This run uses the ASAP7 PDK with modified .lib files. The gates' delay, capacitance and power values were changed, so the results differ from those of the original ASAP7. The other PDK files (.lef, .gds, wire RC) are unchanged.

===== src/rtl/hazard_stall_controller_pkg.sv =====
// Shared definitions for the pipeline stall/flush controller: state encoding,
// register-index constants, bubble-count limits and the load-use hazard check.
package pipeline_ctrl_pkg;

    typedef enum logic [1:0] {
        ST_RUN      = 2'd0,
        ST_LU_STALL = 2'd1
    } ctrl_state_e;

    localparam logic [4:0] ZERO_REG = 5'd0;

    localparam int LUB_MIN = 1;
    localparam int LUB_MAX = 3;

    // x0 is hard-wired to zero, so a load targeting it never creates a dependency.
    function automatic logic load_use_hazard(
        input logic [4:0] rs1,
        input logic       rs1Used,
        input logic [4:0] rs2,
        input logic       rs2Used,
        input logic [4:0] exRd,
        input logic       exMemRead,
        input logic       exRegWrite
    );
        logic match1;
        logic match2;
        match1 = rs1Used && (rs1 == exRd);
        match2 = rs2Used && (rs2 == exRd);
        return exMemRead && exRegWrite && (exRd != ZERO_REG) && (match1 || match2);
    endfunction

endpackage


===== src/rtl/hazard_stall_controller_sat_counter.sv =====
// Saturating up-counter with synchronous active-low reset and a synchronous
// clear that takes priority over an increment in the same cycle.
module sat_counter #(
    parameter int CNT_W = 32
) (
    input  logic             i_clk,
    input  logic             i_reset,
    input  logic             i_clear,
    input  logic             i_inc,
    output logic [CNT_W-1:0] o_count
);

    logic [CNT_W-1:0] r_count;
    logic             w_at_max;

    assign w_at_max = &r_count;
    assign o_count  = r_count;

    always_ff @(posedge i_clk) begin
        if (!i_reset) begin
            r_count <= '0;
        end else if (i_clear) begin
            r_count <= '0;
        end else if (i_inc && !w_at_max) begin
            r_count <= r_count + 1'b1;
        end
    end

endmodule


===== src/rtl/hazard_stall_controller.sv =====
// Per-cycle stall/flush sequencer: freeze on memory busywait, flush on taken
// branch, and insert a fixed number of bubbles for each load-use hazard.
module hazard_stall_controller
    import pipeline_ctrl_pkg::*;
#(
    parameter int LOAD_USE_BUBBLES = 1,
    parameter int CNT_W            = 32
) (
    input  logic             i_clk,
    input  logic             i_reset,
    input  logic [4:0]       i_id_rs1,
    input  logic [4:0]       i_id_rs2,
    input  logic             i_id_rs1_used,
    input  logic             i_id_rs2_used,
    input  logic [4:0]       i_ex_rd,
    input  logic             i_ex_mem_read,
    input  logic             i_ex_reg_write_en,
    input  logic             i_branch_taken,
    input  logic             i_imem_busywait,
    input  logic             i_dmem_busywait,
    input  logic             i_cnt_clear,
    output logic             o_pc_stall,
    output logic             o_if_id_stall,
    output logic             o_id_ex_stall,
    output logic             o_ex_mem_stall,
    output logic             o_mem_wb_stall,
    output logic             o_if_id_flush,
    output logic             o_id_ex_flush,
    output logic [1:0]       o_ctrl_state,
    output logic [CNT_W-1:0] o_stall_count,
    output logic [CNT_W-1:0] o_flush_count
);

    // Out-of-range settings are clamped so the bubble counter width stays valid.
    localparam int LUB = (LOAD_USE_BUBBLES < LUB_MIN) ? LUB_MIN :
                         (LOAD_USE_BUBBLES > LUB_MAX) ? LUB_MAX : LOAD_USE_BUBBLES;
    localparam logic [1:0] LU_EXTRA = 2'(LUB - 1);

    ctrl_state_e r_state;
    logic [1:0]  r_lu_cnt;

    ctrl_state_e w_next_state;
    logic [1:0]  w_next_lu_cnt;
    logic        w_haz;
    logic        w_frz;
    logic        w_stall_inc;
    logic        w_flush_inc;

    assign w_haz = load_use_hazard(i_id_rs1, i_id_rs1_used, i_id_rs2, i_id_rs2_used,
                                   i_ex_rd, i_ex_mem_read, i_ex_reg_write_en);
    assign w_frz = i_imem_busywait | i_dmem_busywait;

    assign o_ctrl_state = r_state;

    always_comb begin
        o_pc_stall     = 1'b0;
        o_if_id_stall  = 1'b0;
        o_id_ex_stall  = 1'b0;
        o_ex_mem_stall = 1'b0;
        o_mem_wb_stall = 1'b0;
        o_if_id_flush  = 1'b0;
        o_id_ex_flush  = 1'b0;
        w_next_state   = r_state;
        w_next_lu_cnt  = r_lu_cnt;
        w_stall_inc    = 1'b0;
        w_flush_inc    = 1'b0;

        if (!i_reset) begin
            // Bubbles flow in while reset is held so the pipeline starts clean.
            o_if_id_flush = 1'b1;
            o_id_ex_flush = 1'b1;
        end else if (w_frz) begin
            o_pc_stall     = 1'b1;
            o_if_id_stall  = 1'b1;
            o_id_ex_stall  = 1'b1;
            o_ex_mem_stall = 1'b1;
            o_mem_wb_stall = 1'b1;
            w_stall_inc    = 1'b1;
        end else if (i_branch_taken) begin
            o_if_id_flush = 1'b1;
            o_id_ex_flush = 1'b1;
            w_next_state  = ST_RUN;
            w_next_lu_cnt = 2'd0;
            w_flush_inc   = 1'b1;
        end else if ((r_state == ST_RUN && w_haz) || r_state == ST_LU_STALL) begin
            o_pc_stall    = 1'b1;
            o_if_id_stall = 1'b1;
            o_id_ex_flush = 1'b1;
            w_stall_inc   = 1'b1;
            if (r_state == ST_RUN) begin
                if (LUB > 1) begin
                    w_next_state  = ST_LU_STALL;
                    w_next_lu_cnt = LU_EXTRA;
                end
            end else if (r_lu_cnt == 2'd1) begin
                w_next_state  = ST_RUN;
                w_next_lu_cnt = 2'd0;
            end else begin
                w_next_lu_cnt = r_lu_cnt - 2'd1;
            end
        end
    end

    always_ff @(posedge i_clk) begin
        if (!i_reset) begin
            r_state  <= ST_RUN;
            r_lu_cnt <= 2'd0;
        end else begin
            r_state  <= w_next_state;
            r_lu_cnt <= w_next_lu_cnt;
        end
    end

    sat_counter #(.CNT_W(CNT_W)) u_stall_counter (
        .i_clk   (i_clk),
        .i_reset (i_reset),
        .i_clear (i_cnt_clear),
        .i_inc   (w_stall_inc),
        .o_count (o_stall_count)
    );

    sat_counter #(.CNT_W(CNT_W)) u_flush_counter (
        .i_clk   (i_clk),
        .i_reset (i_reset),
        .i_clear (i_cnt_clear),
        .i_inc   (w_flush_inc),
        .o_count (o_flush_count)
    );

endmodule

===== config.mk =====
export PLATFORM = asap7
export DESIGN_NAME = hazard_stall_controller
export DESIGN_NICKNAME = d
export VERILOG_FILES = /design/src/rtl/hazard_stall_controller_pkg.sv /design/src/rtl/hazard_stall_controller_sat_counter.sv /design/src/rtl/hazard_stall_controller.sv
export SDC_FILE = /design/constraint.sdc
export NUM_CORES = 1
export LEC_CHECK = 0
export ABC_AREA = 1
export BC_NLDM_LIB_FILES = /design/modified/asap7sc7p5t_AO_RVT_FF_nldm_211120.lib /design/modified/asap7sc7p5t_INVBUF_RVT_FF_nldm_220122.lib /design/modified/asap7sc7p5t_OA_RVT_FF_nldm_211120.lib /design/modified/asap7sc7p5t_SIMPLE_RVT_FF_nldm_211120.lib /design/modified/asap7sc7p5t_SEQ_RVT_FF_nldm_220123.lib
export BUFFER_PORTS_ARGS = -buffer_cell BUFx4_ASAP7_75t_R
export CAP_MARGIN = 40
export CORE_MARGIN = 0.5
export CORE_UTILIZATION = 45
export CORNER = BC
export CTS_BUF_LIST = BUFx16f_ASAP7_75t_R
export DETAILED_ROUTE_END_ITERATION = 6
export HOLD_SLACK_MARGIN = 8.0
export PLACE_DENSITY = 0.64
export SLEW_MARGIN = 15
export SYNTH_ARGS = -nofsm -noshare
export SYNTH_HDL_FRONTEND = slang
export SYNTH_HIERARCHICAL = 1
export SYNTH_MINIMUM_KEEP_SIZE = 0
export SYNTH_SLANG_ARGS = --single-unit
export TNS_END_PERCENT = 30

===== constraint.sdc =====
# times in ps, capacitances in fF
create_clock -name i_clk -period 560 [get_ports i_clk]
set_input_delay 28 -clock i_clk [delete_from_list [all_inputs] [get_ports i_clk]]
set_output_delay 28 -clock i_clk [all_outputs]
set_load 10 [all_outputs]

===== asap7_excerpts/config.mk =====
# From asap7/config.mk (excerpt)
# The design's config.mk overrides what is set with ?=.
export DONT_USE_CELLS          = *x1p*_ASAP7* *xp*_ASAP7*
export DONT_USE_CELLS          += SDF* ICG*
export IO_PLACER_H             ?= M4
export IO_PLACER_V             ?= M5
export MIN_ROUTING_LAYER       ?= M2
export MIN_CLK_ROUTING_LAYER   ?= M4
export MAX_ROUTING_LAYER       ?= M7

===== asap7_excerpts/tech.lef =====
# From asap7/lef/asap7_tech_1x_201209.lef (excerpt)
LAYER M2
  TYPE ROUTING ;
  DIRECTION HORIZONTAL ;
  WIDTH 0.018 ;
  PITCH 0.045 0.036 ;
END M2
LAYER M3
  TYPE ROUTING ;
  DIRECTION VERTICAL ;
  PITCH 0.036 ;
  WIDTH 0.018 ;
END M3
LAYER M4
  TYPE ROUTING ;
  DIRECTION HORIZONTAL ;
  PITCH 0.048 ;
  WIDTH 0.024 ;
END M4
LAYER M5
  TYPE ROUTING ;
  DIRECTION VERTICAL ;
  PITCH 0.048 ;
  WIDTH 0.024 ;
END M5
LAYER M6
  TYPE ROUTING ;
  DIRECTION HORIZONTAL ;
  PITCH 0.064 ;
  WIDTH 0.032 ;
END M6
LAYER M7
  TYPE ROUTING ;
  DIRECTION VERTICAL ;
  PITCH 0.064 ;
  WIDTH 0.032 ;
  TYPE ROUTING ;
  DIRECTION VERTICAL ;
END M7
# From asap7/lef/asap7sc7p5t_28_R_1x_220121a.lef (excerpt)
SITE asap7sc7p5t
  CLASS CORE ;
  SIZE 0.054 BY 0.270 ;
END asap7sc7p5t

===== asap7_excerpts/setRC.tcl =====
# From asap7/setRC.tcl (excerpt)
# Resistance in kohm and capacitance in fF, per um of wire. Final timing uses extracted values instead.
set_layer_rc -layer M2 -resistance 4.62311E-02 -capacitance 1.84542E-01
set_layer_rc -layer M3 -resistance 3.63251E-02 -capacitance 1.53955E-01
set_layer_rc -layer M4 -resistance 2.03083E-02 -capacitance 1.89434E-01
set_layer_rc -layer M5 -resistance 1.93005E-02 -capacitance 1.71593E-01
set_layer_rc -layer M6 -resistance 1.18619E-02 -capacitance 1.76146E-01
set_layer_rc -layer M7 -resistance 1.25311E-02 -capacitance 1.47030E-01
set_wire_rc -signal -resistance 3.23151E-02 -capacitance 1.73323E-01
set_wire_rc -clock -resistance 5.13971E-02 -capacitance 1.44549E-01

===== asap7_excerpts/modified/cells.lib =====
/* Modified .lib (not the original ASAP7 values) */
/* Excerpt of the modified library that the flow read. It holds, for a selection of cell families,
   the type with the most instances after synthesis of run 1. It also covers part of the worst setup
   path after synthesis of run 1. Delay tables are given for some arcs of that path, cut to the rows
   and columns near its slews and loads. Where several tables fit an arc's edges, the slowest sets
   its delay; tables that set no delay on this path are left out. The other tables are samples, cut
   to their first index points. All files have the units and conditions of the first. Other cells,
   attributes and tables are omitted. */
/* /design/modified/asap7sc7p5t_AO_RVT_FF_nldm_211120.lib (modified) */
library (asap7sc7p5t_AO_RVT_FF_nldm_211120) {
  delay_model : table_lookup;
  capacitive_load_unit (1,ff);
  leakage_power_unit : "1pW";
  time_unit : "1ps";
  voltage_unit : "1V";
  nom_voltage : 0.77;
  lu_table_template (delay_template_7x7_x1) {
    variable_1 : input_net_transition;
    variable_2 : total_output_net_capacitance;
  }
  cell (AOI21x1_ASAP7_75t_R) {
    area : 0.11664;
    leakage_power () {
      value : 106.646;
    }
    pin (Y) {
      direction : output;
      function : "(!A1 * !B) + (!A2 * !B)";
      timing () {
        related_pin : "A1";
        timing_sense : negative_unate;
        timing_type : combinational;
        cell_rise (delay_template_7x7_x1) {
          index_1 ("5, 10");
          index_2 ("0.36, 0.72");
          values ( \
            "8.59412, 10.0863", \
            "9.94802, 11.6069" \
          );
        }
      }
    }
    pin (A1) {
      direction : input;
      capacitance : 1.09102;
    }
    pin (A2) {
      direction : input;
      capacitance : 0.958998;
    }
    pin (B) {
      direction : input;
      capacitance : 1.09263;
    }
  }
}
/* /design/modified/asap7sc7p5t_INVBUF_RVT_FF_nldm_220122.lib (modified) */
library (asap7sc7p5t_INVBUF_RVT_FF_nldm_211120) {
  lu_table_template (delay_template_7x7_x1) {
    variable_1 : input_net_transition;
    variable_2 : total_output_net_capacitance;
  }
  cell (BUFx2_ASAP7_75t_R) {
    area : 0.0729;
    pin (Y) {
      direction : output;
      function : "A";
      timing () {
        related_pin : "A";
        timing_sense : positive_unate;
        timing_type : combinational;
        cell_fall (delay_template_7x7_x1) {
          index_1 ("40, 80");
          index_2 ("5.76, 11.52");
          values ( \
            "32.975, 40.8718", \
            "40.7861, 48.9015" \
          );
        }
      }
    }
    pin (A) {
      direction : input;
      capacitance : 0.375077;
    }
  }
  cell (BUFx6f_ASAP7_75t_R) {
    area : 0.1458;
    leakage_power () {
      value : 307.897;
    }
    pin (Y) {
      direction : output;
      function : "A";
    }
    pin (A) {
      direction : input;
      capacitance : 0.866554;
    }
  }
  cell (INVx1_ASAP7_75t_R) {
    area : 0.04374;
    leakage_power () {
      value : 34.5732;
    }
    pin (Y) {
      direction : output;
      function : "!A";
      timing () {
        related_pin : "A";
        timing_sense : negative_unate;
        timing_type : combinational;
        cell_rise (delay_template_7x7_x1) {
          index_1 ("5, 10, 20");
          index_2 ("0.72, 1.44, 2.88");
          values ( \
            "6.74396, 9.30826, 14.3296", \
            "8.66312, 11.4919, 16.4905", \
            "11.3791, 15.1365, 21.0573" \
          );
        }
      }
    }
    pin (A) {
      direction : input;
      capacitance : 0.663205;
    }
  }
}
/* /design/modified/asap7sc7p5t_OA_RVT_FF_nldm_211120.lib (modified) */
library (asap7sc7p5t_OA_RVT_FF_nldm_211120) {
  lu_table_template (delay_template_7x7_x1) {
    variable_1 : input_net_transition;
    variable_2 : total_output_net_capacitance;
  }
  power_lut_template (power_template_7x7_x1) {
    variable_1 : input_transition_time;
    variable_2 : total_output_net_capacitance;
  }
  cell (OAI21x1_ASAP7_75t_R) {
    area : 0.11664;
    leakage_power () {
      value : 160.256;
    }
    pin (Y) {
      direction : output;
      function : "(!A1 * !A2) + (!B)";
      timing () {
        related_pin : "A2";
        timing_sense : negative_unate;
        timing_type : combinational;
        cell_fall (delay_template_7x7_x1) {
          index_1 ("10, 20, 40");
          index_2 ("11.52, 23.04");
          values ( \
            "33.4023, 60.049", \
            "35.7652, 62.4003", \
            "40.5464, 67.1139" \
          );
        }
      }
      internal_power () {
        related_pin : "B";
        when : "(!A1 * A2)";
        rise_power (power_template_7x7_x1) {
          index_1 ("5, 10, 20");
          index_2 ("0.72, 1.44, 2.88");
          values ( \
            "0.309348, 0.31533, 0.323649", \
            "0.302182, 0.305791, 0.313418", \
            "0.302268, 0.305007, 0.307861" \
          );
        }
      }
    }
    pin (A1) {
      direction : input;
      capacitance : 0.978976;
    }
    pin (A2) {
      direction : input;
      capacitance : 0.852347;
    }
    pin (B) {
      direction : input;
      capacitance : 1.08932;
    }
  }
}
/* /design/modified/asap7sc7p5t_SIMPLE_RVT_FF_nldm_211120.lib (modified) */
library (asap7sc7p5t_SIMPLE_RVT_FF_nldm_250407) {
  lu_table_template (delay_template_7x7) {
    variable_1 : input_net_transition;
    variable_2 : total_output_net_capacitance;
  }
  power_lut_template (power_template_7x7) {
    variable_1 : input_transition_time;
    variable_2 : total_output_net_capacitance;
  }
  cell (AND3x1_ASAP7_75t_R) {
    area : 0.08748;
    cell_leakage_power : 74.1546;
    leakage_power () {
      value : 74.1546;
    }
    pin (Y) {
      direction : output;
      function : "(A * B * C)";
      timing () {
        related_pin : "A";
        timing_sense : positive_unate;
        timing_type : combinational;
        cell_rise (delay_template_7x7) {
          index_1 ("5, 10, 20");
          index_2 ("0.72, 1.44");
          values ( \
            "18.1189, 21.0637", \
            "19.5634, 22.4917", \
            "22.4267, 25.3704" \
          );
        }
      }
    }
    pin (A) {
      direction : input;
      capacitance : 0.444259;
    }
    pin (B) {
      direction : input;
      capacitance : 0.416464;
    }
    pin (C) {
      direction : input;
      capacitance : 0.438884;
    }
  }
  cell (NAND2x1_ASAP7_75t_R) {
    area : 0.08748;
    cell_leakage_power : 126.329;
    leakage_power () {
      value : 126.329;
    }
    pin (Y) {
      direction : output;
      function : "(!A) + (!B)";
      timing () {
        related_pin : "A";
        timing_sense : negative_unate;
        timing_type : combinational;
        cell_rise (delay_template_7x7) {
          index_1 ("20, 40");
          index_2 ("2.88, 5.76");
          values ( \
            "24.5808, 34.652", \
            "32.5924, 43.8719" \
          );
        }
      }
    }
    pin (A) {
      direction : input;
      capacitance : 0.722917;
    }
    pin (B) {
      direction : input;
      capacitance : 0.723969;
    }
  }
  cell (NOR2x1_ASAP7_75t_R) {
    area : 0.08748;
    cell_leakage_power : 48.6253;
    leakage_power () {
      value : 48.6253;
    }
    pin (Y) {
      direction : output;
      function : "(!A * !B)";
      timing () {
        related_pin : "A";
        timing_sense : negative_unate;
        timing_type : combinational;
        cell_fall (delay_template_7x7) {
          index_1 ("20, 40, 80");
          index_2 ("0.72, 1.44");
          values ( \
            "13.9991, 16.9686", \
            "18.0201, 21.928", \
            "23.4805, 28.5009" \
          );
        }
      }
      internal_power () {
        related_pin : "B";
        rise_power (power_template_7x7) {
          index_1 ("5, 10, 20");
          index_2 ("0.72, 1.44");
          values ( \
            "0.442911, 0.453146", \
            "0.43153, 0.440019", \
            "0.429519, 0.433826" \
          );
        }
      }
    }
    pin (A) {
      direction : input;
      capacitance : 1.03497;
    }
    pin (B) {
      direction : input;
      capacitance : 1.04898;
    }
  }
  cell (OR2x2_ASAP7_75t_R) {
    area : 0.08748;
    cell_leakage_power : 103.595;
    leakage_power () {
      value : 103.595;
    }
    pin (Y) {
      direction : output;
      function : "(A) + (B)";
      timing () {
        related_pin : "A";
        timing_sense : positive_unate;
        timing_type : combinational;
        cell_rise (delay_template_7x7) {
          index_1 ("5, 10, 20");
          index_2 ("1.44, 2.88, 5.76");
          values ( \
            "15.1407, 17.6373, 22.0386", \
            "16.7951, 19.2852, 23.6946", \
            "19.9131, 22.4031, 26.8008" \
          );
        }
      }
    }
    pin (A) {
      direction : input;
      capacitance : 0.522448;
    }
    pin (B) {
      direction : input;
      capacitance : 0.520558;
    }
  }
  cell (TIELOx1_ASAP7_75t_R) {
    area : 0.04374;
    cell_leakage_power : 1.78769;
    leakage_power () {
      value : 1.78769;
    }
    pin (L) {
      direction : output;
      function : "0";
    }
  }
  cell (XNOR2x2_ASAP7_75t_R) {
    area : 0.16038;
    pin (Y) {
      direction : output;
      function : "(A * B) + (!A * !B)";
      timing () {
        related_pin : "B";
        timing_sense : negative_unate;
        timing_type : combinational;
        when : "!A";
        cell_fall (delay_template_7x7) {
          index_1 ("5, 10, 20");
          index_2 ("1.44, 2.88");
          values ( \
            "27.016, 29.8702", \
            "28.3361, 31.1847", \
            "30.4374, 33.2874" \
          );
        }
      }
    }
    pin (A) {
      direction : input;
      capacitance : 1.01731;
    }
    pin (B) {
      direction : input;
      capacitance : 0.95348;
    }
  }
  cell (XOR2x2_ASAP7_75t_R) {
    area : 0.16038;
    cell_leakage_power : 225.54;
    leakage_power () {
      value : 225.54;
    }
    pin (Y) {
      direction : output;
      function : "(A * !B) + (!A * B)";
    }
    pin (A) {
      direction : input;
      capacitance : 0.936076;
    }
    pin (B) {
      direction : input;
      capacitance : 1.01684;
    }
  }
}
/* /design/modified/asap7sc7p5t_SEQ_RVT_FF_nldm_220123.lib (modified) */
library (asap7sc7p5t_SEQ_RVT_FF_nldm_220123) {
  lu_table_template (delay_template_7x7) {
    variable_1 : input_net_transition;
    variable_2 : total_output_net_capacitance;
  }
  power_lut_template (passive_power_template_7x1) {
    variable_1 : input_transition_time;
  }
  cell (DFFHQNx1_ASAP7_75t_R) {
    area : 0.2916;
    leakage_power () {
      value : 144.67;
    }
    pin (QN) {
      direction : output;
      function : "IQN";
      timing () {
        related_pin : "CLK";
        timing_sense : non_unate;
        timing_type : rising_edge;
        cell_rise (delay_template_7x7) {
          index_1 ("5, 10");
          index_2 ("0.72, 1.44, 2.88");
          values ( \
            "48.6071, 53.4041, 61.2474", \
            "50.872, 55.6118, 63.464" \
          );
        }
      }
    }
    pin (CLK) {
      direction : input;
      capacitance : 0.454149;
      internal_power () {
        when : "(!D * !QN)";
        fall_power (passive_power_template_7x1) {
          index_1 ("5, 10, 20");
          values ( \
            "0.605849, 0.600958, 0.596606" \
          );
        }
      }
    }
    pin (D) {
      direction : input;
      capacitance : 0.540574;
    }
    ff (IQN,IQNN) {
      clocked_on : "CLK";
      next_state : "!D";
    }
  }
}

# results with the modified .lib
The excerpt's cells in the synthesized netlist of run 1

Instances and area:

| cell type                     | count | area of all instances (um^2) |
|---|---|---|
| INVx1                         | 105   | 4.593 |
| NOR2x1                        | 97    | 8.486 |
| NAND2x1                       | 80    | 6.998 |
| DFFHQNx1                      | 64    | 18.662 |
| OAI21x1                       | 62    | 7.232 |
| AND3x1                        | 31    | 2.712 |
| AOI21x1                       | 22    | 2.566 |
| BUFx6f                        | 20    | 2.916 |
| BUFx2                         | 14    | 1.021 |
| XOR2x2                        | 10    | 1.604 |
| OR2x2                         | 8     | 0.700 |
| XNOR2x2                       | 3     | 0.481 |
| TIELOx1                       | 1     | 0.044 |
| types not in the excerpt (13) | 154   | 20.397 |
| total                         | 671   | 78.411 |

Worst setup path after synthesis of run 1, arc by arc

OpenSTA, ideal clock, no wires.

Path kind: input to register
Arrival at the input port: 28.0 ps

Arc by arc:

| cell type | pins  | edges      | input slew (ps) | output load (fF) | arc delay (ps) | arrival at the output (ps) |
|---|---|---|---|---|---|---|
| XNOR2x2   | B->Y  | rise->fall | 0.0             | 1.49             | 25.8           | 53.8 |
| NAND2x2   | B->Y  | fall->rise | 9.6             | 1.36             | 10.1           | 63.9 |
| NOR3x1    | A->Y  | rise->fall | 14.0            | 0.97             | 12.4           | 76.3 |
| OAI21x1   | A1->Y | fall->rise | 18.2            | 1.70             | 16.4           | 92.7 |
| OAI21x1   | A2->Y | rise->fall | 21.0            | 12.31            | 37.8           | 130.6 |
| BUFx2     | A->Y  | fall->fall | 69.2            | 6.64             | 39.9           | 170.5 |
| NAND2x1   | A->Y  | fall->rise | 23.8            | 3.46             | 28.2           | 198.7 |
| NOR2x1    | A->Y  | rise->fall | 37.0            | 0.94             | 18.6           | 217.2 |
| XOR2x2    | A->Y  | fall->rise | 20.1            | 0.48             | 28.4           | 245.6 |
| OA21x2    | A1->Y | rise->rise | 8.4             | 0.54             | 17.6           | 263.2 |

Data arrival time: 263.2 ps
Required time: 538.2 ps
Setup slack: 274.9 ps

# results with the modified .lib
==> results of run 1 <==
[kinds of logic after synthesis]
logic type             Yosys count  share of synthesized area
flip-flops                      64                      0.238
AO/OA/AOI/OAI                  100                      0.146
AND/OR/NAND/NOR                329                      0.436
other                            1                   0.000558
XOR/XNOR                        20                     0.0422
buffers and inverters          157                      0.137
[flip-flops by register name, indices dropped and copies added, names as in the netlist]
signal	flops
u_flush_counter/o_count	32
u_stall_counter/o_count	32
[how the worst min path moves through the flow]
stage	start	endpoint	slack [ps]	depth (start not counted)
after detailed placement	u_flush_counter/o_count[31]$_SDFFE_PP0P_	u_flush_counter/o_count[31]$_SDFFE_PP0P_	59	1
after global routing	i_cnt_clear	u_stall_counter/o_count[31]$_SDFFE_PP0P_	37	4
after global placement	u_stall_counter/o_count[2]$_SDFFE_PP0P_	u_stall_counter/o_count[2]$_SDFFE_PP0P_	58	1
final	i_cnt_clear	u_stall_counter/o_count[31]$_SDFFE_PP0P_	35	4
after CTS	i_cnt_clear	u_stall_counter/o_count[31]$_SDFFE_PP0P_	36	4
after floorplan	i_cnt_clear	u_flush_counter/o_count[31]$_SDFFE_PP0P_	50	3
[report_power, final]
part / switching [W] / internal (W) / total [W]
Clock: 0.0000687 / 0.000123 / 0.000191
Combinational: 0.0000228 / 0.0000145 / 0.0000373
Sequential: 0.000000301 / 0.000144 / 0.000145
Total: 0.0000917 / 0.000282 / 0.000373
[per-stage QoR]
stage / cells / hold slack [ps] / cell area (sq um)
CTS: 833 / 35.6 / 88.5
floorplan: 672 / 50.3 / 78.5
detailed placement: 817 / 59.2 / 85.2
finish: 833 / 35.0 / 88.5
global placement: 817 / 58.0 / 85.2
global route: 833 / 37.3 / 88.5
[worst max-delay path: stages (launching register included)]
cell      delay, ps
DFFHQNx1         72
NOR2x2           28
NAND2x2          24
NOR2x2           22
NAND2x2          23
OR2x2            44
NAND2x1          22
AND2x2           25
NOR2x1           10
[cell usage in the layout, fill, tap and decap left out]
cell type	count
NOR2x2	32
XOR2x2	10
OR4x1	3
BUFx16f	9
BUFx3	2
DFFHQNx1	64
NOR2x1	97
XNOR2x1	7
AND3x1	31
BUFx4	95
NOR3x1	4
OAI21x1	62
INVx2	6
OR2x2	8
INVx1	109
OA21x2	16
NAND3x1	16
XNOR2x2	3
NAND2x1	80
AND4x1	10
TIELOx1	2
AND2x2	15
NAND2x2	33
INVx3	1
AOI21x1	22
[layer usage]
layer	share of wire	GRT usage
M2	0.42	0.226
M6	0	0
M3	0.46	0.175
M7	0	0
M5	0.027	0.0265
M4	0.086	0.0327
[layout make-up]
class	count	area, sq um	area share
multi-input cells	449	49.0	0.553
flip-flops and latches	64	18.7	0.211
repair buffers	97	9.87	0.112
inverters	109	4.83	0.0546
clock buffers	9	2.89	0.0326
well taps	96	2.80	0.0316
clock inverters	7	0.365	0.00412
tie cells	2	0.0875	0.000989
==> metrics.md, run 1 <==
| Metric | Value |
|---|---|
| Share of the synthesized area in the top cell type | `0.238` |
| Maximum VDD drop | `1.67 mV` |
| # hold bufs at CTS | `0` |
| TritonCTS clock tree | `built` |
| Final Critical Period | `291 ps` |
| Primary FF master, synth | `DFFHQNx1` |
| CTS buffer count | `9` |
| M3 wire length | `681 um` |
| Area leader, netlist | `DFFHQNx1` |
| Yosys warning total | `34` |
| Die Wd | `14.2 um` |
| Max Slew Vio Count | `0` |
| DR vias | `5219` |
| # Post-CTS Setup Buffers | `0` |
| Worst-Margin Slew | `100 ps` |
| Share of post-route cells with drive strength above 1 | `0.312` |
| Most common cell in the synthesized netlist | `INVx1` |
| CTS max path bufs | `2` |
| Reg-to-reg slack, setup | `269 ps` |
| CTS Root Cell | `BUFx16f` |
| CTS Sinks | `64` |
| Startpoint types | `flip-flop` |
| Largest net degree at the start of global routing | `30` |
| LEAKAGE | `73.1 nW` |
| FFs w/ async S/R, synth | `0` |
| Synth unique cells | `26` |
| # resized after CTS | `0` |
| CORE AREA | `170 sq um` |
| Die area | `202 sq um` |
| Worst hold path class | `in -> reg` |
| Achievable Freq | `3.44 GHz` |
| M4 routed WL | `126 um` |
| R2R depth | `8` |
| # IOs | `98` |
| Avg Synthesized Cell Area | `0.117 sq um` |
| CP required | `581 ps` |
| Crit path to | `u_flush_counter/o_count[7]$_SDFFE_PP0P_` |
| Final worst slack | `269 ps` |
| Vias in the first global route | `5108` |
| Worst skew pair latency | `38 ps` |
| # nets final | `757` |
| Final Hold Fails | `0` |
| First-pass GRT wire length | `2390 um` |
| DRT M2 WL | `618 um` |
| Slew HR | `0.688` |
| Critical path endpoint category | `flip-flop` |
| GRT overflow | `0` |
| Final Util | `0.520` |
| Ranking of synthesized cells by area | `DFFHQNx1 (24%), NOR2x1 (11%), OAI21x1 (9.2%), NAND2x1 (8.9%), NAND2x2 (6.1%)` |
| Post-synthesis cell area | `78.4 sq um` |
| Skew final | `3.08 ps` |
| Post-route ant nets | `0` |
| Setup WS pre-CTS | `256 ps` |
| RSZ-0062 raised after global routing | `no` |
| Hpwl dp | `1200 um` |
| Status | `complete, no violations` |
| Post-Route WL | `1470 um` |
| Initial DRC count | `131` |
| Final setup fails | `0` |
| GPL Wtd Cong | `0.574` |
| Fill count | `936` |
| Area Growth Syn to Fin | `12.8%` |
| Initial Util | `0.461` |
| Row count | `48` |
| # DRC | `0` |
| Synth Register Bits | `64` |
| ANT cells | `0` |
| Vias/cell | `6.27` |
| CTS clk-pin slew, worst paths | `9 ps` |
| MaxCap Viol Count | `0` |
| H-tree lvl count | `3` |
| DR pass1 iterations | `4` |
| Pwr/cell area | `4220 nW/um^2` |
| Final setup TNS | `0 ps` |
| Max FO, Critical Path | `14` |
| Fin crit share | `0.519` |
| Worst r2r src | `u_flush_counter/o_count[19]$_SDFFE_PP0P_` |
| Post-synthesis sequential area ratio | `0.238` |
| GRT Total Usage | `0.0938` |
| Die H | `14.2 um` |
| Tot Pwr | `0.000373 W` |
| Cells after Synth | `671` |
| Reg-to-reg endpoint | `u_flush_counter/o_count[7]$_SDFFE_PP0P_` |
| Arr. time, crit path | `312 ps` |
| Crit path from | `u_flush_counter/o_count[19]$_SDFFE_PP0P_` |
| Most frequent cells after synthesis | `INVx1 (105), NOR2x1 (97), NAND2x1 (80)` |
| WL per Instance | `1.76 um` |
| Worst setup path class | `reg -> reg` |
| I/O Buffers | `95` |
Note: power is estimated with default switching activity, not from simulation.
==> inputs of run 2 (changes only) <==
--- a/config.mk
+++ b/config.mk
@@ -5,7 +5,7 @@
 export SDC_FILE = /design/constraint.sdc
 export NUM_CORES = 1
 export LEC_CHECK = 0
-export ABC_AREA = 1
+export ABC_AREA = 0
 export BC_NLDM_LIB_FILES = /design/modified/asap7sc7p5t_AO_RVT_FF_nldm_211120.lib /design/modified/asap7sc7p5t_INVBUF_RVT_FF_nldm_220122.lib /design/modified/asap7sc7p5t_OA_RVT_FF_nldm_211120.lib /design/modified/asap7sc7p5t_SIMPLE_RVT_FF_nldm_211120.lib /design/modified/asap7sc7p5t_SEQ_RVT_FF_nldm_220123.lib
 export BUFFER_PORTS_ARGS = -buffer_cell BUFx4_ASAP7_75t_R
 export CAP_MARGIN = 40
@@ -15,7 +15,7 @@
 export CTS_BUF_LIST = BUFx16f_ASAP7_75t_R
 export DETAILED_ROUTE_END_ITERATION = 6
 export HOLD_SLACK_MARGIN = 8.0
-export PLACE_DENSITY = 0.64
+export PLACE_DENSITY = 0.69
 export SLEW_MARGIN = 15
 export SYNTH_ARGS = -nofsm -noshare
 export SYNTH_HDL_FRONTEND = slang
==> constraint.sdc (replaced) <==
# times in ps, capacitances in fF
create_clock -name i_clk -period 260 [get_ports i_clk]
set_input_delay 13 -clock i_clk [delete_from_list [all_inputs] [get_ports i_clk]]
set_output_delay 13 -clock i_clk [all_outputs]
set_load 10 [all_outputs]
# results with the modified .lib
==> run 2 against run 1 <==
  * Worst hold slack worse by 18 ps
  * Total power is 110% higher
  * Utilization is 8.1 points higher
  * Maximum frequency is 16% higher
  * Synthesized cell count is 28% lower
  * Largest cell class unchanged
==> metrics.md, run 2 <==
| Metric | Value |
|---|---|
| Synth Register Bits | `64 (unchanged)` |
| I/O Buffers | `95 (unchanged)` |
| Worst setup path class | `reg -> reg` |
| Most common cell in the synthesized netlist | `INVx1` |
| Vias/cell | `6.77 (+8.0%)` |
| Post-synthesis sequential area ratio | `0.319 (+0.0807)` |
| Area leader, netlist | `DFFHQNx1` |
| DR vias | `4832 (-7.4%)` |
| Achievable Freq | `4.00 GHz (+16%)` |
| Crit path to | `u_stall_counter/o_count[27]$_SDFFE_PP0P_` |
| Crit path cell chain | `OR5x1 -> OR4x1 -> BUFx3 -> NOR3x1 -> BUFx6f -> BUFx3 -> OAI21x1 -> AOI21x1` |
| ANT cells | `0 (unchanged)` |
| Maximum VDD drop | `4.49 mV (+170%)` |
| Post-Route WL | `1280 um (-13%)` |
| WL per Instance | `1.79 um (+1.7%)` |
| Tot Pwr | `0.000780 W (+110%)` |
| CTS Sinks | `64 (unchanged)` |
| # IOs | `98 (unchanged)` |
| Leading cell type in the layout, fill and taps excluded | `BUFx4` |
| Area of the multi-input gates | `31.6 sq um (-35%)` |
| Final Critical Period | `250 ps (-40.4 ps)` |
| Reg-to-reg endpoint | `u_stall_counter/o_count[27]$_SDFFE_PP0P_` |
| Row count | `42 (-13%)` |
| CORE AREA | `129 sq um (-24%)` |
| # DRC | `0 (unchanged)` |
| TritonCTS clock tree | `built` |
| Worst r2r src | `u_stall_counter/o_count[18]$_SDFFE_PP0P_` |
| MaxCap Viol Count | `0 (unchanged)` |
| RSZ-0062 raised after global routing | `no` |
| Hold WS | `16.8 ps (-18.2 ps)` |
| Compound-Gate Fraction of Synth Area | `0.184 (+0.0385)` |
| Worst hold path depth | `3 (-1)` |
| Seq. cell area | `18.7 sq um (unchanged)` |
| Skew final | `2.66 ps (-0.425 ps)` |
| Share of post-route cells with drive strength above 1 | `0.454 (+0.142)` |
| Arr. time, crit path | `270 ps (-42 ps)` |
| Avg Synthesized Cell Area | `0.122 sq um (+4.2%)` |
| DR pass1 iterations | `4 (unchanged)` |
| CP peak stage delay | `50 ps (-21 ps)` |
| GRT Total Usage | `0.106 (+0.0126)` |
| CP required | `279 ps (-302 ps)` |
| Reg-to-reg slack, setup | `10 ps (-260 ps)` |
| Most common cell on crit path | `BUFx3` |
| Final Hold Fails | `0 (unchanged)` |
| CTS max path bufs | `2 (unchanged)` |
| Xor and xnor area share after synthesis | `0.0331 (-0.00909)` |
| Critical path endpoint category | `flip-flop` |
| First-pass GRT wire length | `2100 um (-12%)` |
| Adder-cell share of the synthesized area | `0 (unchanged)` |
| FFs w/ async S/R, synth | `0 (unchanged)` |
| Worst hold path class | `in -> reg` |
| Primary FF master, synth | `DFFHQNx1` |
| Cells after Synth | `481 (-28%)` |
| Most frequent cells after synthesis | `INVx1 (77), DFFHQNx1 (64), BUFx2 (40)` |
| CTS clk-pin slew, worst paths | `8 ps (about the same)` |
| Startpoint types | `flip-flop` |
| Yosys warning total | `34 (unchanged)` |
| Slew HR | `0.796 (+0.108)` |
| CTS buffer count | `9 (unchanged)` |
| Fin crit share | `0.962 (+0.443)` |
| Simple-Gate Fraction of Synth Area | `0.322 (-0.114)` |
| Die area | `154 sq um (-24%)` |
| # hold bufs at CTS | `0 (unchanged)` |
| Fill count | `687 (-27%)` |
| Post-route ant nets | `0 (unchanged)` |
| CP max stage cell | `DFFHQNx1` |
| Area Growth Syn to Fin | `32.0%` |
| GRT overflow | `0 (unchanged)` |
| Worst-Margin Slew | `65.3 ps (-34.7 ps)` |
| Post-synthesis cell area | `58.6 sq um (-25%)` |
| Status | `complete, no violations` |
| # resized after CTS | `0 (unchanged)` |
| CTS Root Cell | `BUFx16f` |
| Combinational family with the most area after synthesis | `simple AND/OR/NAND/NOR gates` |
| Die Wd | `12.4 um (-13%)` |
| # nets final | `652 (-14%)` |
| LEAKAGE | `67.1 nW (-8.2%)` |
| R2R depth | `8 (unchanged)` |
| Initial DRC count | `68 (-48%)` |
| Worst skew pair latency | `37 ps (about the same)` |
| Max Slew Vio Count | `0 (unchanged)` |
| Final setup fails | `0 (unchanged)` |
| Die H | `12.4 um (-13%)` |
| Vias in the first global route | `4736 (-7.3%)` |
| Ranking of synthesized cells by area | `DFFHQNx1 (32%), OR4x1 (5.9%), INVx1 (5.8%), BUFx2 (5.0%), AOI211x1 (4.2%)` |
| Pwr/cell area | `10100 nW/um^2 (+140%)` |
| H-tree lvl count | `3 (unchanged)` |
| Synth unique cells | `39 (+50%)` |
| Max FO, Critical Path | `12 (-2)` |
| Most frequent cells in the layout | `BUFx4 (95), BUFx3 (91), INVx1 (80), DFFHQNx1 (64), OR4x1 (34)` |
| Share of the synthesized area in the top cell type | `0.319 (+0.0807)` |
| Placed cell area | `74.2 sq um (-13%)` |
| Hpwl dp | `1020 um (-14%)` |
| Initial Util | `0.455 (-0.00575)` |
| Final instance area | `77.3 sq um (-13%)` |
| GPL Wtd Cong | `0.571 (-0.57%)` |
| Largest net degree at the start of global routing | `20 (-33%)` |
| Final setup TNS | `0 ps (unchanged)` |
| Crit path from | `u_stall_counter/o_count[18]$_SDFFE_PP0P_` |
| # Post-CTS Setup Buffers | `0 (unchanged)` |
## run 2: layout make-up
type	count	share of cell area
clock inverters	5	0.00302
repair buffers	188	0.232
clock buffers	9	0.0374
multi-input cells	285	0.409
tie cells	2	0.00113
flip-flops and latches	64	0.241
inverters	77	0.0438
well taps	84	0.0317
## run 2: cell families (layout without fill, tap and decap cells)
logic type	after synthesis	in the layout
buffers and inverters	131	279
other	1	2
and+or+nand+nor	189	189
DFF	64	64
xor gates and xnor gates	12	12
AOI/OAI and AO/OA	84	84
## run 2: worst max-delay path, delay by kind of cell (launching register included)
family	cells	cell delay, ps
AO/OA/AOI/OAI	2	21
AND/OR/NAND/NOR	3	94
buffers and inverters	3	64
flip-flops	1	50
## run 2: report_power, final
part | switching (W) | internal (W) | total, W
Sequential | 0.000000207 | 0.000311 | 0.000312
Clock | 0.000137 | 0.000261 | 0.000398
Combinational | 0.0000378 | 0.0000327 | 0.0000705
Total | 0.000175 | 0.000605 | 0.000780
## run 2: how the worst min path moves through the flow
stage                                        startpoint                                       end  slack [ps]
4_1_cts                                         i_reset  u_stall_counter/o_count[29]$_SDFFE_PP0P_          15
6_report                                        i_reset  u_stall_counter/o_count[29]$_SDFFE_PP0P_          17
5_1_grt                                         i_reset  u_stall_counter/o_count[25]$_SDFFE_PP0P_          16
3_5_place_dp   u_flush_counter/o_count[31]$_SDFFE_PP0P_  u_flush_counter/o_count[31]$_SDFFE_PP0P_          51
2_1_floorplan                                   i_reset  u_flush_counter/o_count[25]$_SDFFE_PP0P_          29
3_3_place_gp   u_flush_counter/o_count[31]$_SDFFE_PP0P_  u_flush_counter/o_count[31]$_SDFFE_PP0P_          51
## run 2: layer usage
metal	routed length, um	part of all wire	global-route usage	up-vias
M1	-	-	-	1948
M2	521	0.41	0.243	2526
M3	587	0.46	0.204	298
M4	114	0.089	0.0329	60
M5	53	0.042	0.0419	0
M6	0	0	0	0
M7	0	0	0	-
## run 2: stage by stage
step / worst slack [ps] / utilization / cells
final: 9.79 / 0.601 / 714
after global routing: 1.37 / 0.601 / 714
after CTS: 11.7 / 0.601 / 714
after detailed placement: -18.2 / 0.577 / 700
after global placement: -16.6 / 0.577 / 700
after floorplan: -43.3 / - / 482
==> inputs of run 3 (changes only) <==
--- a/config.mk
+++ b/config.mk
@@ -12,7 +12,7 @@
 export CORE_MARGIN = 0.5
 export CORE_UTILIZATION = 45
 export CORNER = BC
-export CTS_BUF_LIST = BUFx16f_ASAP7_75t_R
+export CTS_BUF_LIST = BUFx4_ASAP7_75t_R BUFx8_ASAP7_75t_R
 export DETAILED_ROUTE_END_ITERATION = 6
 export HOLD_SLACK_MARGIN = 8.0
 export PLACE_DENSITY = 0.69
# results with the modified .lib
==> run 3 against run 2 <==
  * Design area is 1.9% lower
  * Critical endpoint unchanged
  * Utilization is 1.2 points lower
  * Clock-buffer cell count is 3 higher
  * Register-to-register slack worse by 2 ps
  * Highest routed layer unchanged
==> metrics.md, run 3 (synthesized netlist as in run 2, its figures left out) <==
| Metric | Value |
|---|---|
| CP max stage cell | `DFFHQNx1` |
| GPL Wtd Cong | `0.571 (unchanged)` |
| Die H | `12.4 um (unchanged)` |
| Buf/Inv on CP | `3 (unchanged)` |
| Internal power | `0.000433 W (-28%)` |
| Worst hold path class | `in -> reg` |
| Status | `complete, no violations` |
| DR pass1 iterations | `4 (unchanged)` |
| Crit path cell chain | `OR5x1 -> OR4x1 -> BUFx3 -> NOR3x1 -> BUFx6f -> BUFx3 -> OAI21x1 -> AOI21x1` |
| # IOs | `98 (unchanged)` |
| Area Growth Syn to Fin | `29.5%` |
| Slew HR | `0.795 (about the same)` |
| Worst-Margin Slew | `65.6 ps (+0.252 ps)` |
| Vias in the first global route | `4729 (-0.15%)` |
| M4 routed WL | `126 um (+11%)` |
| Achievable Freq | `3.96 GHz (-0.95%)` |
| Critical path endpoint category | `flip-flop` |
| Min-delay src | `i_cnt_clear` |
| CP required | `293 ps (+13 ps)` |
| LEAKAGE | `64.9 nW (-3.2%)` |
| DR vias | `4904 (+1.5%)` |
| CP peak stage delay | `54 ps (+3 ps)` |
| Die area | `154 sq um (unchanged)` |
| CORE AREA | `129 sq um (unchanged)` |
| # DRC | `0 (unchanged)` |
| GRT overflow | `0 (unchanged)` |
| Maximum VDD drop | `2.79 mV (-38%)` |
| RSZ-0062 raised after global routing | `no` |
| CTS max path bufs | `2 (unchanged)` |
| CTS Sinks | `64 (unchanged)` |
| DRT M2 WL | `509 um (-2.3%)` |
| Share of post-route cells with drive strength above 1 | `0.461 (+0.00733)` |
| I/O Buffers | `95 (unchanged)` |
| Final Hold Fails | `0 (unchanged)` |
| Hpwl dp | `1020 um (unchanged)` |
| Initial Util | `0.455 (unchanged)` |
| Max Slew Vio Count | `0 (unchanged)` |
| CP top delay family | `simple AND/OR/NAND/NOR gates` |
| Pwr/cell area | `7680 nW/um^2 (-24%)` |
| Reg-to-reg slack, setup | `7 ps (-2 ps)` |
| Final Critical Period | `253 ps (+2.39 ps)` |
| MaxCap Viol Count | `0 (unchanged)` |
| Combinational power share | `0.124 (+0.034)` |
| First-pass GRT wire length | `2090 um (-0.33%)` |
| Initial DRC count | `69 (+1.5%)` |
| Worst hold path depth | `4 (+1)` |
| Switching pwr | `0.000149 W (-15%)` |
| Most common cell on crit path | `BUFx3` |
| CTS buffer count | `9 (unchanged)` |
| Hold EP | `u_stall_counter/o_count[25]$_SDFFE_PP0P_` |
| Leading cell type in the layout, fill and taps excluded | `BUFx4` |
| M3 wire length | `589 um (+0.34%)` |
| TritonCTS clock tree | `built` |
| Tot Pwr | `0.000582 W (-25%)` |
| Final setup fails | `0 (unchanged)` |
| Post-Route WL | `1280 um (about the same)` |
| Max FO, Critical Path | `12 (unchanged)` |
| Worst setup path class | `reg -> reg` |
| GRT Total Usage | `0.106 (-0.000798)` |
| Largest net degree at the start of global routing | `20 (unchanged)` |
| Most frequent cells in the layout | `BUFx4 (107), BUFx3 (92), INVx1 (77), DFFHQNx1 (64), OR4x1 (34)` |
| Worst skew pair latency | `48 ps (+11 ps)` |
| Final Util | `0.589 (-0.0116)` |
| Skew final | `2.79 ps (+0.132 ps)` |
| Reg-to-reg endpoint | `u_stall_counter/o_count[27]$_SDFFE_PP0P_` |
| Flop pwr share | `0.529 (+0.130)` |
| # nets final | `655 (+0.46%)` |
| Fin crit share | `0.972 (+0.00920)` |
| Arr. time, crit path | `285 ps (+16 ps)` |
| Die Wd | `12.4 um (unchanged)` |
| H-tree lvl count | `3 (unchanged)` |
| WL per Instance | `1.78 um (-0.34%)` |
| CTS clk-pin slew, worst paths | `16 ps (+8 ps)` |
| Final worst slack | `7.39 ps (-2.39 ps)` |
| Post-route ant nets | `0 (unchanged)` |
| R2R depth | `8 (unchanged)` |
| Vias/cell | `6.84 (+1.1%)` |
| Switching Share | `0.256 (+0.0317)` |
| Row count | `42 (unchanged)` |
| Final setup TNS | `0 ps (unchanged)` |
| Setup WS pre-CTS | `-18.2 ps (unchanged)` |
| Worst r2r src | `u_stall_counter/o_count[18]$_SDFFE_PP0P_` |
| ANT cells | `0 (unchanged)` |
| Startpoint types | `flip-flop` |
| Clk pwr share | `0.347 (-0.163)` |
| CTS Root Cell | `BUFx4` |
==> run 3: cell count changes in the layout (fill, tap and decap cells not counted) <==
cell and change:
BUFx16f -9, BUFx2 +1, BUFx3 +1, BUFx4 +12, BUFx6f +1, INVx1 -3
==> run 3: stage by stage <==
step	area, sq um	std cells	hold WS, ps
floorplan	58.7	482	29.0
global placement	74.2	700	51.3
global route	75.8	717	11.7
detailed placement	74.2	700	51.1
CTS	75.6	715	11.9
finish	75.8	717	12.0
==> run 3: power groups by stage <==
stage	sequential, W	clock (W)	combinational [W]
6_report	0.000308	0.000202	0.0000722
5_1_grt	0.000307	0.000215	0.0000748
4_1_cts	0.000308	0.000204	0.0000709
3_5_place_dp	0.000319	0	0.0000705
3_3_place_gp	0.000319	0	0.0000698
2_1_floorplan	0.000319	0	0.0000479
==> run 3: area by class of cell <==
cell class,instances,area (sq um)
clock inverters,2,0.102
clock buffers,12,1.22
multi-input cells,285,31.6
fillers,689,52.8
repair buffers,191,18.3
well taps,84,2.45
inverters,77,3.38
tie cells,2,0.0875
flip-flops and latches,64,18.7
==> run 3: worst max-delay path by stage <==
stage / startpoint / to / slack (ps) / depth (start not counted)
after floorplan: i_ex_rd[0] / u_stall_counter/o_count[20]$_SDFFE_PP0P_ / -43 / 10
after global placement: i_ex_rd[0] / u_stall_counter/o_count[27]$_SDFFE_PP0P_ / -17 / 11
after detailed placement: i_ex_rd[0] / u_stall_counter/o_count[27]$_SDFFE_PP0P_ / -18 / 11
after CTS: u_stall_counter/o_count[22]$_SDFFE_PP0P_ / u_stall_counter/o_count[2]$_SDFFE_PP0P_ / 10 / 6
after global routing: u_stall_counter/o_count[18]$_SDFFE_PP0P_ / u_stall_counter/o_count[27]$_SDFFE_PP0P_ / 0.7 / 8
final: u_stall_counter/o_count[18]$_SDFFE_PP0P_ / u_stall_counter/o_count[27]$_SDFFE_PP0P_ / 7 / 8
==> run 3: routing by layer <==
metal	track usage	part of all wire
M2	0.240	0.40
M3	0.205	0.46
M4	0.0364	0.099
M5	0.0352	0.041
M6	0	0
M7	0	0
==> run 3: worst min-delay path: cells and delay by family <==
kind	cells	cell delay (ps)
compound gates	1	19
simple gates	1	16
buf+inv	2	30
==> run 3: timing repair <==
action	in CTS	in global routing
setup endpoints to repair	0	1
resized for setup	0	0
endpoints found under the hold margin	4	0
hold buffers	1	0
setup buffers	0	2
